### config.mk
export PLATFORM = asap7
export DESIGN_NAME = route_select
export DESIGN_NICKNAME = d
export VERILOG_FILES = /design/src/rtl/route_pkg.sv /design/src/rtl/route_fifo.sv /design/src/rtl/route_select.sv
export SDC_FILE = /design/constraint.sdc
export NUM_CORES = 1
export LEC_CHECK = 0
export BUFFER_PORTS_ARGS = -buffer_cell BUFx2_ASAP7_75t_R
export CAP_MARGIN = 20
export CORE_UTILIZATION = 30
export CORNER = BC
export DETAILED_ROUTE_END_ITERATION = 8
export GPL_TIMING_DRIVEN = 1
export PLACE_DENSITY = 0.56
export SYNTH_ARGS = -nofsm -noshare
export SYNTH_HDL_FRONTEND = slang
export SYNTH_SLANG_ARGS = --single-unit
### constraint.sdc
# times in ps, capacitances in fF
create_clock -name clk -period 240 [get_ports clk]
set_input_delay 48 -clock clk [delete_from_list [all_inputs] [get_ports clk]]
set_output_delay 48 -clock clk [all_outputs]
set_load 3 [all_outputs]
### src/rtl/route_pkg.sv
// Shared types and helpers for the route_select position-check stage:
// port-width sizing, priority find-set and FIFO occupancy states.
package route_pkg;

  // Upper bound on the relative address width the helpers below can scan.
  localparam int MAX_ADDR_W = 64;

  typedef enum logic [1:0] {
    FIFO_EMPTY,
    FIFO_PARTIAL,
    FIFO_FULL
  } fifo_state_e;

  // Width of an index into n items, never narrower than one bit.
  function automatic int port_w(input int n);
    return (n > 1) ? $clog2(n) : 1;
  endfunction

  // Index of the lowest (prio_msb=0) or highest (prio_msb=1) set bit among
  // the low `width` bits of vec; 0 when no bit is set.
  function automatic int find_set(input logic [MAX_ADDR_W-1:0] vec,
                                  input int                    width,
                                  input logic                  prio_msb);
    int   idx;
    logic found;
    idx   = 0;
    found = 1'b0;
    for (int i = 0; i < MAX_ADDR_W; i++) begin
      if (i < width && vec[i] && (prio_msb || !found)) begin
        idx   = i;
        found = 1'b1;
      end
    end
    return idx;
  endfunction

endpackage

### src/rtl/route_fifo.sv
// Generic DEPTH-entry synchronous FIFO of element type T with registered
// full/empty flags driven by an occupancy state machine.
module route_fifo
  import route_pkg::*;
#(
  parameter int  DEPTH = 2,
  parameter type T     = logic [7:0]
) (
  input  logic clk,
  input  logic rst_n,
  input  logic push,
  input  T     wdata,
  input  logic pop,
  output T     rdata,
  output logic full,
  output logic empty
);

  localparam int PTR_W = port_w(DEPTH);
  localparam int OCC_W = $clog2(DEPTH + 1);

  T                 mem_q [DEPTH];
  logic [PTR_W-1:0] wr_ptr_q, wr_ptr_d;
  logic [PTR_W-1:0] rd_ptr_q, rd_ptr_d;
  logic [OCC_W-1:0] count_q, count_d;
  fifo_state_e      state_q, state_d;
  logic             push_ok;
  logic             pop_ok;

  // Pointers wrap explicitly so DEPTH need not be a power of two.
  function automatic logic [PTR_W-1:0] next_ptr(input logic [PTR_W-1:0] p);
    return (p == PTR_W'(DEPTH - 1)) ? '0 : p + PTR_W'(1);
  endfunction

  assign full    = (state_q == FIFO_FULL);
  assign empty   = (state_q == FIFO_EMPTY);
  assign push_ok = push && !full;
  assign pop_ok  = pop && !empty;
  assign rdata   = mem_q[rd_ptr_q];

  always_comb begin
    // NOTE: every output of this block gets a default first so no path leaves it unassigned and infers a latch.
    wr_ptr_d = wr_ptr_q;
    rd_ptr_d = rd_ptr_q;
    count_d  = count_q;
    state_d  = state_q;
    if (push_ok) wr_ptr_d = next_ptr(wr_ptr_q);
    if (pop_ok)  rd_ptr_d = next_ptr(rd_ptr_q);
    case ({push_ok, pop_ok})
      2'b10:   count_d = count_q + OCC_W'(1);
      2'b01:   count_d = count_q - OCC_W'(1);
      default: ;
    endcase
    if (count_d == '0)                 state_d = FIFO_EMPTY;
    else if (count_d == OCC_W'(DEPTH)) state_d = FIFO_FULL;
    else                               state_d = FIFO_PARTIAL;
  end

  always_ff @(posedge clk or negedge rst_n) begin
    // NOTE: state registers use non-blocking assignments so every flop samples pre-edge values.
    if (!rst_n) begin
      wr_ptr_q <= '0;
      rd_ptr_q <= '0;
      count_q  <= '0;
      state_q  <= FIFO_EMPTY;
    end else begin
      wr_ptr_q <= wr_ptr_d;
      rd_ptr_q <= rd_ptr_d;
      count_q  <= count_d;
      state_q  <= state_d;
    end
  end

  // NOTE: storage is deliberately not reset; stale entries are never visible because empty gates the outputs upstream.
  always_ff @(posedge clk) begin
    if (push_ok) mem_q[wr_ptr_q] <= wdata;
  end

endmodule

### src/rtl/route_select.sv
// Position-check stage: decodes a relative address into core/port delivery,
// buffers decisions in a FIFO and keeps saturating per-destination counters.
module route_select
  import route_pkg::*;
#(
  parameter int ADDR_W   = 4,
  parameter bit PRIO_MSB = 1'b0,
  parameter int DEPTH    = 2,
  parameter int CNT_W    = 16,
  localparam int PORT_W  = port_w(ADDR_W)
) (
  input  logic                    clk,
  input  logic                    rst_n,
  input  logic                    in_valid,
  output logic                    in_ready,
  input  logic [ADDR_W-1:0]       in_addr,
  output logic                    out_valid,
  input  logic                    out_ready,
  output logic                    out_core,
  output logic [PORT_W-1:0]       out_port,
  output logic [ADDR_W-1:0]       out_addr,
  input  logic                    clr_stats,
  output logic [CNT_W-1:0]        core_cnt,
  output logic [ADDR_W*CNT_W-1:0] port_cnt
);

  typedef struct packed {
    logic              core;
    logic [PORT_W-1:0] port;
    logic [ADDR_W-1:0] addr;
  } route_t;

  route_t     dec;
  route_t     head;
  int         sel_idx;
  logic       full;
  logic       empty;
  logic       push;
  logic       pop;

  logic [CNT_W-1:0] core_cnt_q, core_cnt_d;
  logic [CNT_W-1:0] port_cnt_q [ADDR_W];
  logic [CNT_W-1:0] port_cnt_d [ADDR_W];

  always_comb begin
    dec     = '0;
    sel_idx = 0;
    if (in_addr == '0) begin
      dec.core = 1'b1;
    end else begin
      sel_idx  = find_set(MAX_ADDR_W'(in_addr), ADDR_W, PRIO_MSB);
      dec.port = PORT_W'(sel_idx);
      dec.addr = in_addr & ~(ADDR_W'(1) << sel_idx);
    end
  end

  // in_ready comes from the registered full flag, so out_ready never reaches it.
  assign in_ready = !full;
  assign push     = in_valid && in_ready;
  assign pop      = out_valid && out_ready;

  route_fifo #(
    .DEPTH (DEPTH),
    .T     (route_t)
  ) u_fifo (
    .clk   (clk),
    .rst_n (rst_n),
    .push  (push),
    .wdata (dec),
    .pop   (pop),
    .rdata (head),
    .full  (full),
    .empty (empty)
  );

  assign out_valid = !empty;
  assign out_core  = out_valid && head.core;
  assign out_port  = out_valid ? head.port : '0;
  assign out_addr  = out_valid ? head.addr : '0;

  always_comb begin
    core_cnt_d = core_cnt_q;
    for (int i = 0; i < ADDR_W; i++) port_cnt_d[i] = port_cnt_q[i];
    if (clr_stats) begin
      core_cnt_d = '0;
      for (int i = 0; i < ADDR_W; i++) port_cnt_d[i] = '0;
    end else if (pop) begin
      if (head.core) begin
        if (core_cnt_q != '1) core_cnt_d = core_cnt_q + CNT_W'(1);
      end else begin
        for (int i = 0; i < ADDR_W; i++) begin
          if (head.port == PORT_W'(i) && port_cnt_q[i] != '1)
            port_cnt_d[i] = port_cnt_q[i] + CNT_W'(1);
        end
      end
    end
  end

  always_ff @(posedge clk or negedge rst_n) begin
    if (!rst_n) begin
      core_cnt_q <= '0;
      for (int i = 0; i < ADDR_W; i++) port_cnt_q[i] <= '0;
    end else begin
      core_cnt_q <= core_cnt_d;
      for (int i = 0; i < ADDR_W; i++) port_cnt_q[i] <= port_cnt_d[i];
    end
  end

  assign core_cnt = core_cnt_q;
  for (genvar g = 0; g < ADDR_W; g++) begin : g_cnt
    assign port_cnt[g*CNT_W +: CNT_W] = port_cnt_q[g];
  end

endmodule

==> results.sh, run 1 <==
export IMPL_hpwl_um=1460
export IMPL_synth_warnings=1
export IMPL_die_area_um2=357
export IMPL_multi_input_area_um2=42.5
export IMPL_startpoint_type="flip-flop"
export IMPL_pwr_share_comb=0.435
export IMPL_drt_iter0_markers=199
export IMPL_period_share=0.982
export IMPL_yosys_register_bits=97
export IMPL_cts_htree_levels=3
export IMPL_fillers=1488
export IMPL_die_h_um=18.9
export IMPL_ff2ff_path_depth=5
export IMPL_critPathMaxFanout=5
export IMPL_holdWs_ps=3.29
export IMPL_start_util=0.304
export IMPL_hold_violations=0
export IMPL_rrSetupSlack_ps=12
export IMPL_design_area_um2=104
export IMPL_critPathArrivalTime_ps=188
export IMPL_synth_seq_area_share=0.417
export IMPL_drc_errors=0
export IMPL_gp_congestion=0.528
export IMPL_grt_pass1_vias=6027
export IMPL_status="finished, final reports clean"
export IMPL_dr_wl_m3_um=926
export IMPL_p_leak_nw=53.7
export IMPL_grtUsageTotal=0.0667
export IMPL_netlist_area_um2=85.8
export IMPL_critical_path_class="reg -> out"
export IMPL_fin_crit_ps=236
export IMPL_clk_path_buf_depth=2
export IMPL_p_total_w=0.00165
export IMPL_endpoint_kind="output pin"
export IMPL_worst_pin_slew_ps=122
export IMPL_grt_pass1_wl_um=3090
export IMPL_crit_end="out_port[0]"
export IMPL_drt_first_pass_iters=3
export IMPL_dieWidth_um=18.9
export IMPL_wl_per_cell_um=2.01
export IMPL_p_sw_w=0.000675
export IMPL_grt_overflow=0
export IMPL_power_share_switching=0.410
export IMPL_std_cell_rows=62
export IMPL_yosysTopAreaCell="DFFASRHQNx1"
export IMPL_wl_um=1970
export IMPL_diodes=0
export IMPL_grt_max_degree=46
export IMPL_core_area_um2=282
export IMPL_syn_to_final_growth_pct=21.1
export IMPL_setup_violations_final=0
export IMPL_cts_root_buffer="BUFx4"
export IMPL_power_share_clock=0.243
export IMPL_rsz0062_at_grt="true"
export IMPL_cts_buffers=9
export IMPL_io_buffers=96
export IMPL_cts_sinks=97
export IMPL_slew_viol_final=0
export IMPL_async_reset_ff_frac=0.876
export IMPL_critical_path_required_ps=192
export IMPL_m4_wirelength_um=138
export IMPL_ys_flop_type="DFFASRHQNx1"
export IMPL_rr_endpoint="port_cnt[49]$_DFFE_PN0P_"
export IMPL_seq_power_share=0.322
export IMPL_drt_m2_wl_um=846
export IMPL_cts_tree="done"
export IMPL_intPower_w=0.000972
export IMPL_clock_skew_ps=4.60
export IMPL_drive_above_1_share=0.305
export IMPL_synth_distinct_cells=40
export IMPL_clk_pin_slew_ps=23
export IMPL_holdCritPathClass="in -> async"
export IMPL_startpoint="u_fifo.rd_ptr_q$_DFFE_PN0P_"
export IMPL_syn_inst=642
export IMPL_finalNetCount=860
export IMPL_clk_insertion_delay_late_ps=51
export IMPL_fmax_mhz=4240
export IMPL_synth_area_top_cells="DFFASRHQNx1, NOR2x1, INVx1"
export IMPL_syn_area_per_cell_um2=0.134
export IMPL_drv_cap=0
export IMPL_via_per_inst=6.86
export IMPL_ios=98
export IMPL_vias=6727
export IMPL_power_density_mw_per_mm2=15900
export IMPL_maxSlewHeadroom=0.618
export IMPL_r2r_start="port_cnt[51]$_DFFE_PN0P_"
export IMPL_vdd_drop_max_mv=5.20
export IMPL_ff_latch_area_um2=35.7
export IMPL_antenna_left=0
export IMPL_synth_top_area_share=0.376
export IMPL_place_area_um2=101
export IMPL_final_core_util=0.368
## synth_stat cells (2+ instances only)
master	number
BUFx4f	2
AND3x1	25
AO31x2	14
NOR2x1	57
AOI211x1	3
OA21x2	9
DFFHQNx1	12
BUFx2	22
AO21x2	3
AND2x2	17
DFFASRHQNx1	85
OA211x2	17
BUFx6f	4
OR3x1	47
OAI21x1	15
NAND2x2	3
INVx1	105
AND4x1	7
NAND2x1	18
AND5x1	16
AND3x2	9
NOR3x1	3
BUFx3	6
AOI21x1	21
OR2x2	14
AOI221x1	2
OR5x1	14
XNOR2x2	2
AO21x1	49
OR4x1	29
OR4x2	3
## repair_timing
| item | CTS | global route |
|---|---|---|
| endpoints found under the setup margin | 3 | 4 |
| hold buffers | 1 | 0 |
| endpoints found under the hold margin | 5 | 0 |
| gates resized for setup | 3 | 2 |
| setup buffers | 3 | 4 |
| pin swaps | 1 | 1 |
## power groups by stage
| stage | combinational [W] | sequential (W) | clock, W |
|---|---|---|---|
| floorplan | 0.000523 | 0.000547 | 0 |
| global placement | 0.000652 | 0.000546 | 0 |
| detailed placement | 0.000654 | 0.000546 | 0 |
| CTS | 0.000686 | 0.000532 | 0.000406 |
| global route | 0.000753 | 0.000535 | 0.000423 |
| finish | 0.000716 | 0.000531 | 0.000401 |
## sequential cells by signal, indices dropped and copies added (netlist names)
name,count
u_fifo.wr_ptr_q,1
port_cnt,64
u_fifo.count_q,2
u_fifo.rd_ptr_q,1
u_fifo.mem_q,12
core_cnt,16
u_fifo.state_q,1
## kinds of logic (layout without fill, tap and decap cells)
logic type | Yosys count | count (layout) | synth area share
XOR/XNOR | 3 | 3 | 0.00561
flip-flops | 97 | 97 | 0.417
buffers and inverters | 139 | 269 | 0.0879
AO/OA/AOI/OAI | 135 | 135 | 0.189
other | 2 | 86 | 0.00102
AND/OR/NAND/NOR | 266 | 266 | 0.300
## per-stage QoR
step | worst slack, ps | TNS [ps] | instances
2_1_floorplan | 17.6 | 0 | 726
3_3_place_gp | 15.7 | 0 | 956
3_5_place_dp | 13.9 | 0 | 956
4_1_cts | 1.13 | 0 | 976
5_1_grt | -2.96 | -2.96 | 980
6_report | 4.40 | 0 | 980
## cells in the final DEF, fill, tap and decap left out, types with 7 or more instances in the layout
| master | count |
|---|---|
| AND3x2 | 9 |
| AND5x1 | 16 |
| OR5x1 | 14 |
| OR3x1 | 47 |
| OR2x2 | 14 |
| BUFx2 | 97 |
| AND4x1 | 7 |
| TIEHIx1 | 85 |
| AO21x1 | 49 |
| DFFASRHQNx1 | 85 |
| NOR2x1 | 57 |
| OR4x1 | 29 |
| NAND2x1 | 18 |
| BUFx4 | 9 |
| AND3x1 | 25 |
| DFFHQNx1 | 12 |
| AOI21x1 | 21 |
| BUFx3 | 49 |
| OA21x2 | 9 |
| AO31x2 | 14 |
| OAI21x1 | 15 |
| OA211x2 | 17 |
| AND2x2 | 16 |
| INVx1 | 104 |
## cell type report
cell class,count,share of cell area
Multi-Input combinational cell,404,0.409
Clock buffer,14,0.0168
Tap cell,124,0.0348
Inverter,105,0.0444
Tie cell,86,0.0362
Clock inverter,2,0.00197
Sequential cell,97,0.344
Timing Repair Buffer,148,0.113
## worst max-delay path: stages (launching register included)
cell and delay [ps]:
DFFASRHQNx1 55, AND2x2 24, AOI21x1 11, BUFx3 18
AND2x4 15, BUFx6f 12
## per-layer routing
metal | track usage | vias to the layer above | share of wire
M6 | 0 | 0 | 0
M2 | 0.164 | 3777 | 0.43
M7 | 0 | - | 0
M3 | 0.127 | 338 | 0.47
M1 | - | 2554 | -
M4 | 0.0161 | 58 | 0.070
M5 | 0.0190 | 0 | 0.028
## worst min path at each step
stage | from | end | slack (ps) | depth (start not counted)
final | rst_n | port_cnt[56]$_DFFE_PN0P_ | 3 | 2
after global routing | rst_n | port_cnt[56]$_DFFE_PN0P_ | 1 | 2
after CTS | rst_n | port_cnt[56]$_DFFE_PN0P_ | 2 | 2
after detailed placement | u_fifo.mem_q[1][4]$_DFFE_PP_ | u_fifo.mem_q[1][4]$_DFFE_PP_ | 41 | 1
after global placement | u_fifo.mem_q[1][4]$_DFFE_PP_ | u_fifo.mem_q[1][4]$_DFFE_PP_ | 41 | 1
after floorplan | rst_n | core_cnt[0]$_DFFE_PN0P_ | 31 | 0
Power figures use the tool's default switching activity.
==> run 2: changes to the inputs <==
--- a/config.mk
+++ b/config.mk
@@ -5,6 +5,7 @@
 export SDC_FILE = /design/constraint.sdc
 export NUM_CORES = 1
 export LEC_CHECK = 0
+export ABC_AREA = 1
 export BUFFER_PORTS_ARGS = -buffer_cell BUFx2_ASAP7_75t_R
 export CAP_MARGIN = 20
 export CORE_UTILIZATION = 30
==> run 2 against run 1 <==
Sequential cell count did not move; setup slack better by 6.4 ps; via count is 1.9% higher; sequential power fell by 2%; cell count grew 15%; global-route usage shrank 0.51 points; critical endpoint is now out_port[1]; largest power group unchanged.
==> results.sh, run 2 <==
export IMPL_status="finished, final reports clean"
export IMPL_clk_insertion_delay_late_ps=52
export IMPL_synth_top_area_share=0.322
export IMPL_holdCritPathClass="in -> async"
export IMPL_vias=6858
export IMPL_slew_viol_final=0
export IMPL_dieWidth_um=20.3
export IMPL_cts_htree_levels=3
export IMPL_drt_iter0_markers=115
export IMPL_syn_to_final_growth_pct=18.7
export IMPL_p_leak_nw=61.0
export IMPL_maxSlewHeadroom=0.691
export IMPL_fin_crit_ps=229
export IMPL_hpwl_um=1540
export IMPL_cts_root_buffer="BUFx4"
export IMPL_mostFrequentLayoutCell="NAND2x1"
export IMPL_critPathMaxFanout=7
export IMPL_core_area_um2=329
export IMPL_start_util=0.304
export IMPL_ios=98
export IMPL_die_area_um2=411
export IMPL_synth_warnings=1
export IMPL_cts_sinks=97
export IMPL_startpoint_type="flip-flop"
export IMPL_most_common_layout_cells="NAND2x1, INVx1, NOR2x1, BUFx2"
export IMPL_synth_most_common_cell="NAND2x1"
export IMPL_die_h_um=20.3
export IMPL_finalNetCount=994
export IMPL_critical_path_class="reg -> out"
export IMPL_synth_area_top_cells="DFFASRHQNx1, NAND2x1, NOR2x1"
export IMPL_grtUsageTotal=0.0616
export IMPL_grt_pass1_wl_um=3230
export IMPL_grt_pass1_vias=6432
export IMPL_critPathArrivalTime_ps=181
export IMPL_grt_max_degree=41
export IMPL_async_reset_ff_frac=0.876
export IMPL_syn_inst=776
export IMPL_fmax_mhz=4360
export IMPL_gp_congestion=0.523
export IMPL_setup_violations_final=0
export IMPL_drc_errors=0
export IMPL_tns_ps=0
export IMPL_yosys_register_bits=97
export IMPL_period_share=0.955
export IMPL_clock_skew_ps=3.96
export IMPL_place_inst=1102
export IMPL_drv_cap=0
export IMPL_diodes=0
export IMPL_hold_violations=0
export IMPL_wl_um=2000
export IMPL_crit_slowest_cell="DFFASRHQNx1"
export IMPL_std_cell_rows=67
export IMPL_cts_tree="done"
export IMPL_clk_path_buf_depth=2
export IMPL_synth_seq_area_share=0.357
export IMPL_antenna_left=0
export IMPL_clk_pin_slew_ps=21
export IMPL_cts_buffers=9
export IMPL_fin_cells=1124
export IMPL_io_buffers=96
export IMPL_synth_distinct_cells=34
export IMPL_via_per_inst=6.10
export IMPL_ys_flop_type="DFFASRHQNx1"
export IMPL_critical_path_required_ps=192
export IMPL_p_total_w=0.00174
export IMPL_m4_wirelength_um=119
export IMPL_largest_reg_flops=64
export IMPL_wl_per_cell_um=1.78
export IMPL_netlist_area_um2=100
export IMPL_worstPathCellList="INVx2 > NAND2x1 > NAND2x2 > NOR2x1 > BUFx2"
export IMPL_fillers=1706
export IMPL_highest_layer="M5"
export IMPL_drt_first_pass_iters=2
export IMPL_worst_pin_slew_ps=98.9
export IMPL_power_density_mw_per_mm2=14600
export IMPL_drt_m2_wl_um=885
export IMPL_endpoint_kind="output pin"
export IMPL_rsz0062_at_grt="false"
export IMPL_cpPeakStageDelay_ps=51
export IMPL_grt_overflow=0
export IMPL_drive_above_1_share=0.255
export IMPL_dr_wl_m3_um=935
export IMPL_syn_area_per_cell_um2=0.129
export IMPL_yosysTopAreaCell="DFFASRHQNx1"
export IMPL_synthTopCellsByCount="NAND2x1, INVx1, NOR2x1"
export IMPL_vdd_drop_max_mv=4.69
==> run 2: cell count changes after synthesis, moves of 16 or more <==
cell,previous run,this run
INVx2,0,16
OR4x1,29,6
AOI21x1,21,49
NAND3x1,0,30
AND5x1,16,0
NAND2x1,18,147
OAI21x1,15,49
OA211x2,17,0
NOR2x1,57,97
OR3x1,47,4
XOR2x2,1,32
==> run 2: power by group <==
group / internal, W / total (W) / switching, W
Clock: 0.000225 / 0.000434 / 0.000208
Combinational: 0.000293 / 0.000785 / 0.000492
Sequential: 0.000482 / 0.000520 / 0.0000380
Total: 0.00100 / 0.00174 / 0.000738
==> run 2: final timing paths <==
check | from | endpoint | slack, ps | cells after the start
hold / removal | rst_n | core_cnt[2]$_DFFE_PN0P_ | 12 | 2
setup / recovery | u_fifo.rd_ptr_q$_DFFE_PN0P_ | out_port[1] | 11 | 5
max in group asynchronous | rst_n | port_cnt[37]$_DFFE_PN0P_ | 160 | 3
min in group clk | in_addr[3] | u_fifo.mem_q[1][5]$_DFFE_PP_ | 17 | 3
setup reg to reg | u_fifo.rd_ptr_q$_DFFE_PN0P_ | port_cnt[51]$_DFFE_PN0P_ | 15 | 9
hold reg to reg | port_cnt[25]$_DFFE_PN0P_ | port_cnt[25]$_DFFE_PN0P_ | 40 | 1
==> run 2: logic make-up (layout without fill, tap and decap cells) <==
kind of cell	after synthesis	after routing	synth area share
compound gates	149	149	0.163
other cells	2	86	0.000874
flops	97	97	0.357
xor+xnor	33	33	0.0529
buf+inv	146	276	0.0749
simple gates	349	349	0.351
==> run 2: final cells by class <==
type	instances	area [um2]	area share
flip-flops and latches	97	35.7	0.301
repair buffers	131	10.5	0.0882
clock buffers	16	2.16	0.0182
inverters	129	5.95	0.0501
tie cells	86	3.76	0.0317
well taps	134	3.91	0.0329
multi-input cells	531	56.7	0.478
==> run 2: per-stage QoR <==
step	setup slack (ps)	util	hold WS [ps]	area, um2
2_1_floorplan	20.5	-	31.1	104
3_3_place_gp	13.7	0.352	40.1	116
3_5_place_dp	12.9	0.352	40.2	116
4_1_cts	0.472	0.360	9.74	118
5_1_grt	0.0550	0.361	8.93	119
6_report	10.8	0.361	12.0	119
==> run 2: timing repair <==
action | 4_1_cts | 5_1_grt
hold buffers | 1 | 0
resized for setup | 0 | 2
endpoints found under the hold margin | 4 | 0
setup buffers | 2 | 3
gates cloned | 0 | 0
endpoints found under the setup margin | 3 | 6
==> run 2: critical path, delay by kind of cell (launching register included) <==
family | cells | cell delay (ps)
buffers and inverters | 2 | 37
flip-flops | 1 | 51
AND/OR/NAND/NOR | 3 | 41
==> run 2: per-layer routing <==
| metal | global-route usage | vias up |
|---|---|---|
| M4 | 0.0175 | 64 |
| M2 | 0.148 | 3818 |
| M1 | - | 2739 |
| M7 | 0 | - |
| M3 | 0.118 | 237 |
| M6 | 0 | 0 |
| M5 | 0.0176 | 0 |
==> run 3: changes to the inputs <==
--- a/config.mk
+++ b/config.mk
@@ -8,11 +8,13 @@
 export ABC_AREA = 1
 export BUFFER_PORTS_ARGS = -buffer_cell BUFx2_ASAP7_75t_R
 export CAP_MARGIN = 20
+export CELL_PAD_IN_SITES_DETAIL_PLACEMENT = 0
+export CELL_PAD_IN_SITES_GLOBAL_PLACEMENT = 2
 export CORE_UTILIZATION = 30
 export CORNER = BC
 export DETAILED_ROUTE_END_ITERATION = 8
 export GPL_TIMING_DRIVEN = 1
-export PLACE_DENSITY = 0.56
+export PLACE_DENSITY = 0.74
 export SYNTH_ARGS = -nofsm -noshare
 export SYNTH_HDL_FRONTEND = slang
 export SYNTH_SLANG_ARGS = --single-unit
==> constraint.sdc (replaced) <==
# times in ps, capacitances in fF
create_clock -name clk -period 245 [get_ports clk]
set_input_delay 49 -clock clk [delete_from_list [all_inputs] [get_ports clk]]
set_output_delay 49 -clock clk [all_outputs]
set_load 3 [all_outputs]
==> run 3 against run 2 <==
Clock power down 26%; clock skew up 1.5 ps; sequential cell count unchanged; via count down 0.69%; core utilization down 0.35 points; routed wire length up 1.9%; sequential share of layout area up 0.29 points; register-to-register slack worse by 4 ps; cell count down 0.44%.
==> results.sh, run 3 (synthesized netlist as in run 2, its figures left out) <==
export IMPL_cts_root_buffer="BUFx4"
export IMPL_syn_to_final_growth_pct=17.5
export IMPL_std_cell_rows=67
export IMPL_place_area_um2=115
export IMPL_die_area_um2=411
export IMPL_finalNetCount=989
export IMPL_ios=98
export IMPL_grtUsageTotal=0.0619
export IMPL_drive_above_1_share=0.249
export IMPL_grt_pass1_vias=6439
export IMPL_startpoint_type="flip-flop"
export IMPL_fmax_mhz=4260
export IMPL_diodes=0
export IMPL_antenna_left=0
export IMPL_grt_max_degree=41
export IMPL_rr_endpoint="port_cnt[6]$_DFFE_PN0P_"
export IMPL_maxSlewHeadroom=0.730
export IMPL_drt_m2_wl_um=898
export IMPL_cts_htree_levels=3
export IMPL_slew_viol_final=0
export IMPL_clk_path_buf_depth=2
export IMPL_worst_pin_slew_ps=86.3
export IMPL_fillers=1756
export IMPL_hold_violations=0
export IMPL_mostFrequentLayoutCell="NAND2x1"
export IMPL_grt_overflow=0
export IMPL_ff2ff_path_depth=9
export IMPL_wl_per_cell_um=1.82
export IMPL_drc_errors=0
export IMPL_clk_insertion_delay_late_ps=52
export IMPL_start_util=0.304
export IMPL_most_common_layout_cells="NAND2x1, INVx1, NOR2x1, BUFx2"
export IMPL_status="finished, final reports clean"
export IMPL_critical_path_class="reg -> out"
export IMPL_clk_pin_slew_ps=24
export IMPL_r2r_start="u_fifo.rd_ptr_q$_DFFE_PN0P_"
export IMPL_hpwl_um=1530
export IMPL_rsz0062_at_grt="false"
export IMPL_vdd_drop_max_mv=4.14
export IMPL_power_density_mw_per_mm2=13600
export IMPL_largest_reg_flops=64
export IMPL_gp_congestion=0.532
export IMPL_critPathArrivalTime_ps=186
export IMPL_critPathMaxFanout=5
export IMPL_m4_wirelength_um=111
export IMPL_io_buffers=96
export IMPL_wl_um=2040
export IMPL_dieWidth_um=20.3
export IMPL_dr_wl_m3_um=978
export IMPL_clock_skew_ps=5.42
export IMPL_via_per_inst=6.09
export IMPL_design_area_um2=118
export IMPL_endpoint_kind="output pin"
export IMPL_rrSetupSlack_ps=11
export IMPL_setup_violations_final=0
export IMPL_core_area_um2=329
export IMPL_period_share=0.958
export IMPL_p_leak_nw=59.5
export IMPL_ff_latch_area_um2=35.7
export IMPL_drt_iter0_markers=82
export IMPL_die_h_um=20.3
export IMPL_final_core_util=0.357
export IMPL_vias=6811
export IMPL_cts_sinks=97
export IMPL_cts_tree="done"
export IMPL_cts_buffers=9
export IMPL_fin_crit_ps=235
export IMPL_multi_input_area_um2=56.8
export IMPL_critical_path_required_ps=196
export IMPL_drv_cap=0
export IMPL_drt_first_pass_iters=3
export IMPL_grt_pass1_wl_um=3270
export IMPL_holdCritPathClass="in -> async"
export IMPL_tns_ps=0
==> run 3: cell count changes in the layout (fill, tap and decap cells not counted), sizes merged <==
cell,change
BUF,-10
INV,+5
==> run 3: power by group <==
part	switching [W]	total (W)	internal, W
combinational	0.000479	0.000765	0.000286
sequential	0.0000407	0.000513	0.000472
clock	0.000211	0.000323	0.000112
total	0.000731	0.00160	0.000870
==> run 3: area by class of cell <==
cell class	count	share of cell area
clock buffers	11	0.00942
flip-flops and latches	97	0.304
tie cells	86	0.0320
multi-input cells	531	0.483
clock inverters	5	0.00260
inverters	129	0.0505
repair buffers	126	0.0853
well taps	134	0.0332
==> run 3: metrics by stage <==
step	hold slack (ps)	worst slack, ps	std cells	power [W]
after floorplan	32.1	25.5	860	0.00112
after global placement	41.4	8.72	1095	0.00126
after detailed placement	41.2	6.52	1095	0.00126
after CTS	1.26	2.02	1115	0.00160
after global routing	9.72	0.0771	1119	0.00168
final	14.1	10.2	1119	0.00160
==> run 3: what timing repair did <==
action                     CTS  global route
setup buffers                4             3
hold buffers                 0             1
resized for setup            0             2
setup endpoints to repair    5             3
hold endpoints to repair     0             3
==> run 3: how the worst max path moves through the flow <==
stage	from	endpoint	slack [ps]	cells after the start
2_1_floorplan	port_cnt[16]$_DFFE_PN0P_	port_cnt[24]$_DFFE_PN0P_	26	8
3_3_place_gp	out_ready	port_cnt[8]$_DFFE_PN0P_	9	10
3_5_place_dp	out_ready	port_cnt[10]$_DFFE_PN0P_	7	10
4_1_cts	u_fifo.rd_ptr_q$_DFFE_PN0P_	out_port[0]	2	5
5_1_grt	u_fifo.state_q[1]$_DFF_PN0_	out_addr[2]	0.08	5
6_report	u_fifo.rd_ptr_q$_DFFE_PN0P_	out_port[0]	10	5
==> run 3: worst max-delay path, stage by stage (launching register included) <==
cell and delay, ps:
DFFASRHQNx1 54, BUFx3 25, NAND2x2 11, OAI21x1 16, NOR2x1 12, BUFx3 16
==> run 3: per-layer routing <==
metal | vias to the layer above | share of wire | global-route usage
M7 | - | 0 | 0
M1 | 2730 | - | -
M2 | 3808 | 0.44 | 0.149
M5 | 0 | 0.025 | 0.0151
M3 | 212 | 0.48 | 0.121
M6 | 0 | 0 | 0
M4 | 61 | 0.054 | 0.0171
